[src/rtl/stopwatch_ctrl.sv]
// Stopwatch control sequencer: input conditioning, PAUSED/RUN/ADJUST FSM,
// count/adjust enable generation and adjust-digit blink mask.
module stopwatch_ctrl #(
  parameter int unsigned DIV_COUNT  = 100000000,
  parameter int unsigned DIV_ADJ    = 50000000,
  parameter int unsigned DIV_BLINK  = 25000000,
  parameter int unsigned DEB_CYCLES = 1000000
) (
  input  logic       clk_c,
  input  logic       reset_c,
  input  logic       pause_btn,
  input  logic       adj_sw,
  input  logic [1:0] sel_sw,
  output logic       count_en,
  output logic       adj_inc,
  output logic [1:0] adj_sel,
  output logic [3:0] blink_mask,
  output logic [1:0] state_o
);

  localparam int unsigned CW = (DIV_COUNT  > 1) ? $clog2(DIV_COUNT)  : 1;
  localparam int unsigned AW = (DIV_ADJ    > 1) ? $clog2(DIV_ADJ)    : 1;
  localparam int unsigned BW = (DIV_BLINK  > 1) ? $clog2(DIV_BLINK)  : 1;
  localparam int unsigned DW = (DEB_CYCLES > 1) ? $clog2(DEB_CYCLES) : 1;

  typedef enum logic [1:0] {
    ST_PAUSED = 2'b00,
    ST_RUN    = 2'b01,
    ST_ADJUST = 2'b10
  } state_e;

  state_e          state_q, state_d;
  logic            pb_s1_q, pb_s2_q, adj_s1_q, adj_s2_q;
  logic [1:0]      sel_s1_q, sel_s2_q;
  logic            deb_q, deb_d, deb_prev_q;
  logic [DW-1:0]   deb_cnt_q, deb_cnt_d;
  logic [CW-1:0]   cnt_q, cnt_d;
  logic [AW-1:0]   adj_cnt_q, adj_cnt_d;
  logic [BW-1:0]   blink_cnt_q, blink_cnt_d;
  logic            phase_q, phase_d;
  logic            count_en_q, count_en_d;
  logic            adj_inc_q, adj_inc_d;
  logic            press_evt;

  assign press_evt = deb_q & ~deb_prev_q;

  // State register
  always_ff @(posedge clk_c) begin
    if (reset_c) state_q <= ST_PAUSED;
    else         state_q <= state_d;
  end

  // Next state: the ADJ switch overrides everything, presses only toggle PAUSED/RUN
  always_comb begin
    state_d = state_q;
    if (adj_s2_q) begin
      state_d = ST_ADJUST;
    end else begin
      case (state_q)
        ST_ADJUST: state_d = ST_PAUSED;
        ST_PAUSED: if (press_evt) state_d = ST_RUN;
        ST_RUN:    if (press_evt) state_d = ST_PAUSED;
        default:   state_d = ST_PAUSED;
      endcase
    end
  end

  // Debounce, dividers and blink phase
  always_comb begin
    deb_d       = deb_q;
    deb_cnt_d   = '0;
    cnt_d       = '0;
    count_en_d  = 1'b0;
    adj_cnt_d   = '0;
    adj_inc_d   = 1'b0;
    blink_cnt_d = blink_cnt_q + BW'(1);
    phase_d     = phase_q;

    if (pb_s2_q != deb_q) begin
      if (deb_cnt_q == DW'(DEB_CYCLES - 1)) deb_d = pb_s2_q;
      else                                  deb_cnt_d = deb_cnt_q + DW'(1);
    end

    if (state_q == ST_RUN) begin
      if (cnt_q == CW'(DIV_COUNT - 1)) count_en_d = 1'b1;
      else                             cnt_d = cnt_q + CW'(1);
    end

    if (state_q == ST_ADJUST) begin
      if (adj_cnt_q == AW'(DIV_ADJ - 1)) adj_inc_d = 1'b1;
      else                               adj_cnt_d = adj_cnt_q + AW'(1);
    end

    if (blink_cnt_q == BW'(DIV_BLINK - 1)) begin
      blink_cnt_d = '0;
      phase_d     = ~phase_q;
    end
  end

  // Synchronizers and datapath registers
  always_ff @(posedge clk_c) begin
    if (reset_c) begin
      pb_s1_q     <= 1'b0;
      pb_s2_q     <= 1'b0;
      adj_s1_q    <= 1'b0;
      adj_s2_q    <= 1'b0;
      sel_s1_q    <= 2'b00;
      sel_s2_q    <= 2'b00;
      deb_q       <= 1'b0;
      deb_prev_q  <= 1'b0;
      deb_cnt_q   <= '0;
      cnt_q       <= '0;
      adj_cnt_q   <= '0;
      blink_cnt_q <= '0;
      phase_q     <= 1'b0;
      count_en_q  <= 1'b0;
      adj_inc_q   <= 1'b0;
    end else begin
      pb_s1_q     <= pause_btn;
      pb_s2_q     <= pb_s1_q;
      adj_s1_q    <= adj_sw;
      adj_s2_q    <= adj_s1_q;
      sel_s1_q    <= sel_sw;
      sel_s2_q    <= sel_s1_q;
      deb_q       <= deb_d;
      deb_prev_q  <= deb_q;
      deb_cnt_q   <= deb_cnt_d;
      cnt_q       <= cnt_d;
      adj_cnt_q   <= adj_cnt_d;
      blink_cnt_q <= blink_cnt_d;
      phase_q     <= phase_d;
      count_en_q  <= count_en_d;
      adj_inc_q   <= adj_inc_d;
    end
  end

  // Mask follows the synchronized select directly so a SEL change moves it at once
  assign blink_mask = (state_q == ST_ADJUST && phase_q) ? 4'(4'b0001 << sel_s2_q) : 4'b0000;
  assign count_en   = count_en_q;
  assign adj_inc    = adj_inc_q;
  assign adj_sel    = sel_s2_q;
  assign state_o    = state_q;

endmodule

[config.mk]
export PLATFORM = asap7
export DESIGN_NAME = stopwatch_ctrl
export DESIGN_NICKNAME = d
export VERILOG_FILES = /design/src/rtl/stopwatch_ctrl.sv
export SDC_FILE = /design/constraint.sdc
export NUM_CORES = 1
export LEC_CHECK = 0
export BUFFER_PORTS_ARGS = -buffer_cell BUFx3_ASAP7_75t_R
export CORE_ASPECT_RATIO = 1.5
export CORE_MARGIN = 0.5
export CORE_UTILIZATION = 55
export CORNER = BC
export CTS_CLUSTER_DIAMETER = 8
export CTS_CLUSTER_SIZE = 24
export DETAILED_ROUTE_END_ITERATION = 7
export GPL_TIMING_DRIVEN = 1
export PLACE_DENSITY = 0.75
export SLEW_MARGIN = 20
export SYNTH_ARGS = -nofsm -noshare
export SYNTH_HDL_FRONTEND = slang
export SYNTH_SLANG_ARGS = --single-unit
[constraint.sdc]
# times in ps, capacitances in fF
create_clock -name clk_c -period 255 [get_ports clk_c]
set_input_delay 12.75 -clock clk_c [delete_from_list [all_inputs] [get_ports clk_c]]
set_output_delay 12.75 -clock clk_c [all_outputs]
set_load 2 [all_outputs]
==> flow_summary.json, run 1 <==
{
  "viasPerCell": 6.775,
  "clock-sinks": 113,
  "die_h_um": 14.86,
  "worst_slack_ps": 22.26,
  "grt_max_degree": 23,
  "worstPathMaxFanout": 19,
  "timing.rr.start": "adj_cnt_q[1]",
  "route.detailed.drc": 0,
  "combPwrFrac": 0.017,
  "power_leakage_nw": 51.96,
  "final_cells": 675,
  "whs_path_depth": 5,
  "worstReg2RegEnd": "adj_cnt_q[17]",
  "grt_use_total": 0.09167,
  "drt_iter0_drc": 136,
  "die_w_um": 10.24,
  "synth_nets": 517,
  "syn_to_final_growth_pct": 16.88,
  "final_net_count": 566,
  "die_area_um2": 152.2,
  "cp-end-kind": "flop",
  "ir_drop_v": 0.006923,
  "synthTopCellsByArea": "DFFHQNx1, AND3x1, NAND2x1",
  "p_int_w": 0.001354,
  "slowest_stage": "OR5x1",
  "ys_types": 22,
  "grt_pass1_vias": 4358,
  "cts_made_buffers": 17,
  "ant_nets": 0,
  "pwr-share-clk": 0.581,
  "hold_violations": 0,
  "cts-htree-levels": 4,
  "reg2reg_slack_ps": 22,
  "place_ws_ps": 20.97,
  "gr-total-overflow": 0,
  "tritoncts": "done",
  "io_pins": 16,
  "p_sw_w": 0.0003283,
  "worstHoldPathType": "primary input to flop",
  "grt_pass1_wl_um": 1820,
  "path_cells": "OR5x1 > OR3x1 > OR4x1 > AND2x2 > OA211x2",
  "cp-start-kind": "flop",
  "relSlewSlack": 0.7964,
  "clk_pin_slew_ps": 11,
  "status": "finished clean",
  "max_cap_viol_count": 0,
  "ys_ff_latch": 113,
  "firstDrtPassIters": 5,
  "root_buffer": "BUFx4",
  "power_density_nw_per_um2": 20430,
  "multiInputGateArea_um2": 34.90,
  "drt_wl_total_um": 1084,
  "layout_commonest_cell": "DFFHQNx1",
  "dp_hpwl_um": 748.5,
  "seq_area_um2": 32.95,
  "port_buffers": 15,
  "arrival_ps": 290,
  "finalCritPeriodShare": 0.9127,
  "ys_seq_area_frac": 0.4675,
  "initial_core_util": 0.5576,
  "reg2regPathDepth": 5,
  "syn-cell-area_um2": 70.48,
  "drive_above_1_share": 0.2880,
  "wl_per_cell_um": 1.606,
  "synthCells": 511,
  "core_region_area_um2": 126.4,
  "p_seq_frac": 0.402,
  "setup_violations": 0,
  "finalSetupTns_ps": 0,
  "worstHoldStart": "reset_c",
  "slew_viol_final": 0,
  "crit_type": "flop to flop",
  "diodes": 0,
  "period_needed_ps": 232.7,
  "post-cts-setup-buffer-count": 0,
  "place_congestion": 0.5226,
  "rsz0062_at_grt": "false",
  "vias": 4573,
  "cts_buffer_depth": 2,
  "yosysTopAreaCellShare": 0.4675,
  "fp-row-count": 51,
  "dp_cells": 623,
  "fillers": 630,
  "skew_ps": 4.679,
  "clk_latency_ps": 61,
  "final_cell_mix": "DFFHQNx1, AND3x1, NAND2x1",
  "p_sw_frac": 0.1951,
  "syn_avg_cell_area_um2": 0.1379,
  "yosysTopAreaCell": "DFFHQNx1",
  "crit_required_ps": 312,
  "ys_warn_count": 1,
  "tightestPinTransition_ps": 65.15,
  "fmax_mhz": 4297,
  "crit_path_max_incr_delay_ps": 49,
  "min_to": "adj_s2_q"
}
## metal layers
layer,routed length [um],share of wire,track usage,vias to the layer above
M7,0,0,0,-
M6,0,0,0,0
M5,19,0.018,0.02798,0
M4,63,0.058,0.02930,22
M3,583,0.54,0.1901,141
M2,417,0.38,0.1985,2503
M1,-,-,-,1907
## cell type report
| type | instances | area share |
|---|---|---|
| timing repair buffer | 47 | 0.04708 |
| clock buffer | 24 | 0.07027 |
| clock inverter | 8 | 0.007434 |
| sequential | 113 | 0.4000 |
| tap | 102 | 0.03611 |
| multi-input combinational | 352 | 0.4237 |
| inverter | 29 | 0.01540 |
## what timing repair did
action | CTS | global route
hold buffers | 20 | 0
gates resized for setup | 0 | 0
endpoints found under the hold margin | 15 | 0
## flip-flops by register name (all words and copies together), names as in the netlist
register,cells
phase_q,1
pb_s1_q,1
adj_cnt_q,26
adj_s1_q,1
adj_sel,2
cnt_q,27
blink_cnt_q,25
adj_inc,1
count_en,1
deb_q,1
deb_cnt_q,20
adj_s2_q,1
deb_prev_q,1
pb_s2_q,1
sel_s1_q,2
state_o,2
## Yosys cell counts
| cell | instances |
|---|---|
| OR2x2 | 26 |
| AND2x4 | 1 |
| NOR2x1 | 11 |
| XNOR2x2 | 6 |
| BUFx2 | 13 |
| INVx1 | 29 |
| OR5x1 | 13 |
| AND4x1 | 4 |
| DFFHQNx1 | 113 |
| OAI21x1 | 29 |
| AND3x1 | 71 |
| NOR3x1 | 2 |
| OR4x1 | 39 |
| OR3x1 | 42 |
| AND2x2 | 25 |
| OA211x2 | 13 |
| BUFx6f | 1 |
| AO21x1 | 1 |
| BUFx3 | 3 |
| XOR2x2 | 15 |
| AND5x1 | 5 |
| NAND2x1 | 49 |
## power groups by stage
stage | Combinational, W | Clock, W | Sequential [W]
floorplan | 0.0000149 | 0 | 0.000698
global placement | 0.0000221 | 0 | 0.000697
detailed placement | 0.0000224 | 0 | 0.000697
CTS | 0.0000289 | 0.000982 | 0.000677
global route | 0.0000303 | 0.00100 | 0.000677
finish | 0.0000289 | 0.000977 | 0.000677
## worst max path at each step
stage	from	end	slack, ps	cells past startpoint
after floorplan	blink_cnt_q[0]	blink_cnt_q[18]	18	8
after global placement	cnt_q[1]	cnt_q[19]	24	5
after detailed placement	cnt_q[1]	cnt_q[19]	21	5
after CTS	cnt_q[1]	cnt_q[13]	24	5
after global routing	adj_cnt_q[1]	adj_cnt_q[17]	18	5
final	adj_cnt_q[1]	adj_cnt_q[17]	22	5
## stage by stage
step	total power [W]	cell area, um2	hold slack, ps	utilization
final	0.001683	82.38	9.262	0.6517
after global routing	0.001710	82.38	7.738	0.6517
after CTS	0.001688	82.38	8.081	0.6517
after detailed placement	0.0007193	74.52	25.72	0.5895
after global placement	0.0007189	74.52	25.65	0.5895
after floorplan	0.0007126	70.48	14.90	-
## kinds of logic after synthesis
| group | after synthesis | share of synthesized area |
|---|---|---|
| compound gates | 43 | 0.07075 |
| buf+inv | 46 | 0.03724 |
| xor+xnor | 21 | 0.04779 |
| flops | 113 | 0.4675 |
| simple gates | 288 | 0.3767 |
## worst max-delay path: cells and delay by family (launching register included)
kind            cells  cell delay (ps)
simple gates        4              140
compound gates      1               38
flops               1               46
Note: power is estimated with default switching activity, not from simulation.
==> run 2, diff against run 1 <==
- clock period: 255 -> 300 ps (I/O delays scaled with it)
==> run 2 against run 1 <==
Via count fell by 1.0%. First-iteration DRC count rose by 13%. Register-to-register slack better by 35 ps. Critical endpoint is now adj_cnt_q[24]. Combinational power decreased by 27%.
==> flow_summary.json, run 2 (synthesis results as in run 1) <==
{
  "slew_viol_final": 0,
  "diodes": 0,
  "firstDrtPassIters": 4,
  "viasPerCell": 6.827,
  "clk_pin_slew_ps": 10,
  "final_net_count": 554,
  "max_cap_viol_count": 0,
  "reg2reg_slack_ps": 58,
  "power_density_nw_per_um2": 16500,
  "cp_num_buf_inv": 0,
  "hold_violations": 0,
  "finalSetupTns_ps": 0,
  "min_to": "sel_s1_q[1]",
  "port_buffers": 15,
  "power_leakage_nw": 49.49,
  "crit_path_max_incr_delay_ps": 48,
  "cts_made_buffers": 17,
  "dp_hpwl_um": 726.9,
  "crit_required_ps": 355,
  "power.total_w": 0.001328,
  "post_dp_cell_area_um2": 73.59,
  "clk_latency_ps": 61,
  "dr_wl_m4_um": 56,
  "cts-htree-levels": 4,
  "fmax_mhz": 4126,
  "cp-start-kind": "flop",
  "worstReg2RegEnd": "adj_cnt_q[24]",
  "multiInputGateArea_um2": 34.90,
  "m2Wirelength_um": 417,
  "drt_wl_total_um": 1043,
  "layout_commonest_cell": "DFFHQNx1",
  "reg2regPathDepth": 5,
  "io_pins": 16,
  "ant_nets": 0,
  "path_cells": "OR5x1 > OR3x1 > OR4x1 > AND2x2 > OA211x2",
  "grt_max_degree": 23,
  "cts_buffer_depth": 2,
  "post-cts-setup-buffer-count": 0,
  "crit_type": "flop to flop",
  "worstHoldPathType": "primary input to flop",
  "regMostFlops": "cnt_q",
  "gr-total-overflow": 0,
  "die_h_um": 14.86,
  "slowest_stage": "OR5x1",
  "worstHoldStart": "sel_sw[1]",
  "place_congestion": 0.5185,
  "cp-end-kind": "flop",
  "fillers": 636,
  "period_needed_ps": 242.4,
  "seq_area_um2": 32.95,
  "final_cell_mix": "DFFHQNx1, AND3x1, NAND2x1",
  "skew_ps": 4.782,
  "drive_above_1_share": 0.2727,
  "final_cells": 663,
  "grt_pass1_wl_um": 1815,
  "grt_use_total": 0.08997,
  "die_w_um": 10.24,
  "rsz0062_at_grt": "false",
  "arrival_ps": 297,
  "initial_core_util": 0.5576,
  "tritoncts": "done",
  "root_buffer": "BUFx4",
  "largest_register_ffs": 27,
  "setup_violations": 0,
  "finalCritPeriodShare": 0.8079,
  "relSlewSlack": 0.6847,
  "die_area_um2": 152.2,
  "status": "finished clean",
  "whs_path_depth": 5,
  "syn_to_final_growth_pct": 14.21,
  "grt_pass1_vias": 4375,
  "core_region_area_um2": 126.4,
  "cts_resized": 0,
  "wl_per_cell_um": 1.573,
  "timing.rr.start": "adj_cnt_q[0]",
  "route.detailed.drc": 0,
  "vias": 4526,
  "clock-sinks": 113,
  "fin_area_um2": 80.50,
  "tightestPinTransition_ps": 100.9,
  "fp-row-count": 51,
  "worstPathMaxFanout": 19,
  "dp_cells": 613,
  "drt_iter0_drc": 153,
  "top_regs": "cnt_q x27, adj_cnt_q x26, blink_cnt_q x25",
  "wl_m3_um": 551,
  "ir_drop_v": 0.006276,
  "critPathTopFamily": "simple AND/OR/NAND/NOR gates"
}
## run 2: cell count changes in the layout (fill, tap and decap cells not counted), sizes merged
cell,delta
BUF,-4
INV,-8
## run 2: final cells by class
type	instances	share of cell area
tap	102	0.03695
inverter	29	0.01576
multi-input combinational	352	0.4336
timing repair buffer	35	0.03478
sequential	113	0.4093
clock buffer	32	0.06955
## run 2: worst max-delay path by stage
stage | startpoint | endpoint | slack [ps] | cells after the start
2_1_floorplan | blink_cnt_q[0] | blink_cnt_q[18] | 63 | 8
3_3_place_gp | adj_cnt_q[0] | adj_cnt_q[17] | 60 | 5
3_5_place_dp | adj_cnt_q[0] | adj_cnt_q[19] | 56 | 5
4_1_cts | adj_cnt_q[0] | adj_cnt_q[24] | 60 | 5
5_1_grt | adj_cnt_q[0] | adj_cnt_q[17] | 52 | 5
6_report | adj_cnt_q[0] | adj_cnt_q[24] | 58 | 5
## run 2: metal layers
layer	vias up	share of wire	global-route usage
M1	1883	-	-
M2	2475	0.40	0.1998
M3	146	0.53	0.1826
M4	22	0.054	0.03068
M5	0	0.016	0.02585
M6	0	0	0
M7	-	0	0
## run 2: tightest hold or removal path, cell delays in order
cell    delay [ps]
BUFx2           10
BUFx3           11
BUFx2           12
AND2x2          12
BUFx2           12
## run 2: stage by stage
stage,util,setup slack [ps],hold WS (ps)
3_3_place_gp,0.5821,60.36,27.97
2_1_floorplan,-,63.08,17.15
4_1_cts,0.6356,60.15,0.06331
3_5_place_dp,0.5821,55.99,27.97
6_report,0.6368,57.62,4.187
5_1_grt,0.6368,52.12,1.883
## run 2: what timing repair did
item                                    in CTS  in global routing
endpoints found under the setup margin       0                  0
hold buffers                                16                  2
endpoints found under the hold margin       13                  2
## run 2: where the power goes
| group | switching (W) | internal (W) | leakage, nW |
|---|---|---|---|
| Sequential | 0.00000329 | 0.000574 | 18.6 |
| Combinational | 0.00000952 | 0.0000114 | 25.7 |
| Clock | 0.000229 | 0.000500 | 5.14 |
==> run 3, diff against run 2 <==
- clock period: 300 -> 240 ps (I/O delays scaled with it)
==> run 3 against run 2 <==
Sequential power increased by 25%. Sequential share of layout area decreased by 0.92 points. Maximum frequency increased by 4.6%. Worst hold slack improved by 5.3 ps. First-iteration DRC count decreased by 21%. Clock power increased by 22%. Clock skew decreased by 1.3 ps. Highest routed layer unchanged. Register-to-register slack got worse by 49 ps. Critical path depth increased by 1. Total power increased by 24%. Design area increased by 2.3%. Via count increased by 1.5%. Critical endpoint is now blink_cnt_q[1].
==> flow_summary.json, run 3 (synthesis results as in run 1) <==
{
  "drive_above_1_share": 0.2990,
  "clk_pin_slew_ps": 10,
  "setup_violations": 0,
  "status": "finished clean",
  "syn_to_final_growth_pct": 16.84,
  "dr_wl_m4_um": 67,
  "top_regs": "cnt_q x27, adj_cnt_q x26, blink_cnt_q x25",
  "relSlewSlack": 0.8217,
  "ir_drop_v": 0.007924,
  "diodes": 0,
  "vias": 4595,
  "slew_viol_final": 0,
  "die_h_um": 14.86,
  "power_density_nw_per_um2": 19950,
  "timing.rr.start": "blink_cnt_q[2]",
  "cp-end-kind": "flop",
  "io_pins": 16,
  "die_area_um2": 152.2,
  "die_w_um": 10.24,
  "fmax_mhz": 4316,
  "finalSetupTns_ps": 0,
  "tritoncts": "done",
  "arrival_ps": 285,
  "hold_violations": 0,
  "wl_m3_um": 598,
  "fin_area_um2": 82.35,
  "rsz0062_at_grt": "false",
  "max_cap_viol_count": 0,
  "worstPathMaxFanout": 12,
  "ant_nets": 0,
  "initial_core_util": 0.5576,
  "skew_ps": 3.446,
  "crit_start": "blink_cnt_q[2]",
  "clk_latency_ps": 60,
  "fillers": 658,
  "multiInputGateArea_um2": 34.90,
  "port_buffers": 15,
  "crit_path_max_incr_delay_ps": 51,
  "path_cells": "OR5x1 > NOR2x1 > AND5x1 > NOR2x1 > BUFx3 > AND2x2",
  "post_dp_cell_area_um2": 75.51,
  "seq_area_um2": 32.95,
  "cts_buffer_depth": 2,
  "finalCritPeriodShare": 0.9653,
  "viasPerCell": 6.718,
  "largest_register_ffs": 27,
  "drt_iter0_drc": 121,
  "root_buffer": "BUFx4",
  "drt_wl_total_um": 1094,
  "slowest_stage": "OR5x1",
  "worstReg2RegEnd": "blink_cnt_q[1]",
  "period_needed_ps": 231.7,
  "regMostFlops": "cnt_q",
  "tightestPinTransition_ps": 57.05,
  "reg2regPathDepth": 6,
  "critPathTopFamily": "simple AND/OR/NAND/NOR gates",
  "wl_per_cell_um": 1.599,
  "crit_required_ps": 294,
  "place_congestion": 0.5188,
  "m2Wirelength_um": 413,
  "power_leakage_nw": 52.53,
  "grt_use_total": 0.09307,
  "reg2reg_slack_ps": 8,
  "layout_commonest_cell": "DFFHQNx1",
  "firstDrtPassIters": 3,
  "cts_made_buffers": 17,
  "route.detailed.drc": 0,
  "cp-start-kind": "flop",
  "fp-row-count": 51,
  "grt_pass1_wl_um": 1863,
  "grt_max_degree": 23,
  "crit_type": "flop to flop",
  "worstHoldPathType": "primary input to flop",
  "post-cts-setup-buffer-count": 0,
  "cp.depth": 6,
  "clock-sinks": 113,
  "cp_common_cell": "NOR2x1",
  "cp_num_buf_inv": 1,
  "final_cell_mix": "DFFHQNx1, AND3x1, NAND2x1",
  "gr-total-overflow": 0,
  "crit_end": "blink_cnt_q[1]",
  "grt_pass1_vias": 4457,
  "dp_hpwl_um": 774.5,
  "core_region_area_um2": 126.4,
  "final_net_count": 578,
  "cts-htree-levels": 4,
  "cts_resized": 0
}
## run 3: changes by cell type in the layout (fill, tap and decap cells not counted)
cell | previous run | this run
BUFx2 | 23 | 21
BUFx3 | 17 | 39
INVx3 | 0 | 1
## run 3: how the worst min path moves through the flow
stage | endpoint | startpoint | cells past startpoint
after floorplan | adj_s1_q | adj_sw | 1
after global placement | pb_s1_q | pause_btn | 2
after detailed placement | pb_s1_q | pause_btn | 2
after CTS | adj_s2_q | reset_c | 5
after global routing | pb_s1_q | pause_btn | 6
final | adj_s2_q | reset_c | 5
## run 3: area by class of cell
cell class	instances	share of cell area
Multi-Input combinational cell	352	0.4239
Sequential cell	113	0.4001
Clock buffer	28	0.06445
Timing Repair Buffer	59	0.05914
Tap cell	102	0.03612
Inverter	29	0.01540
Clock inverter	1	0.0008853
## run 3: per-layer routing
layer  share of wire  up-vias  GRT usage
M1                 -     1928          -
M2              0.38     2465     0.1982
M3              0.55      183     0.1991
M4             0.061       19    0.03068
M5             0.014        0    0.02238
M6                 0        0          0
M7                 0        -          0
## run 3: through the flow
step             util  hold slack (ps)  setup WS (ps)  power [W]  instances
2_1_floorplan       -            14.15          3.084  0.0007571        511
3_3_place_gp   0.5973            24.96          17.71  0.0007642        635
3_5_place_dp   0.5973            24.98          14.43  0.0007646        635
4_1_cts        0.6514            8.830          11.01   0.001651        684
5_1_grt        0.6514            9.224          2.149   0.001673        684
6_report       0.6514            9.464          8.324   0.001643        684
## run 3: repair_timing
action,CTS,global route
hold endpoints to repair,13,0
hold buffers,20,0
endpoints found under the setup margin,0,0
## run 3: tightest hold or removal path, cell delays in order
cell	delay, ps
BUFx2	10
BUFx2	12
BUFx3	14
BUFx2	22
NOR2x1	9
## run 3: power by group
| part | internal (W) | total, W | switching (W) | leakage, nW |
|---|---|---|---|---|
| Combinational | 0.0000172 | 0.0000314 | 0.0000141 | 28.9 |
| Sequential | 0.000717 | 0.000720 | 0.00000282 | 18.6 |
| Clock | 0.000606 | 0.000891 | 0.000285 | 5.02 |
| Total | 0.00134 | 0.00164 | 0.000302 | 52.5 |
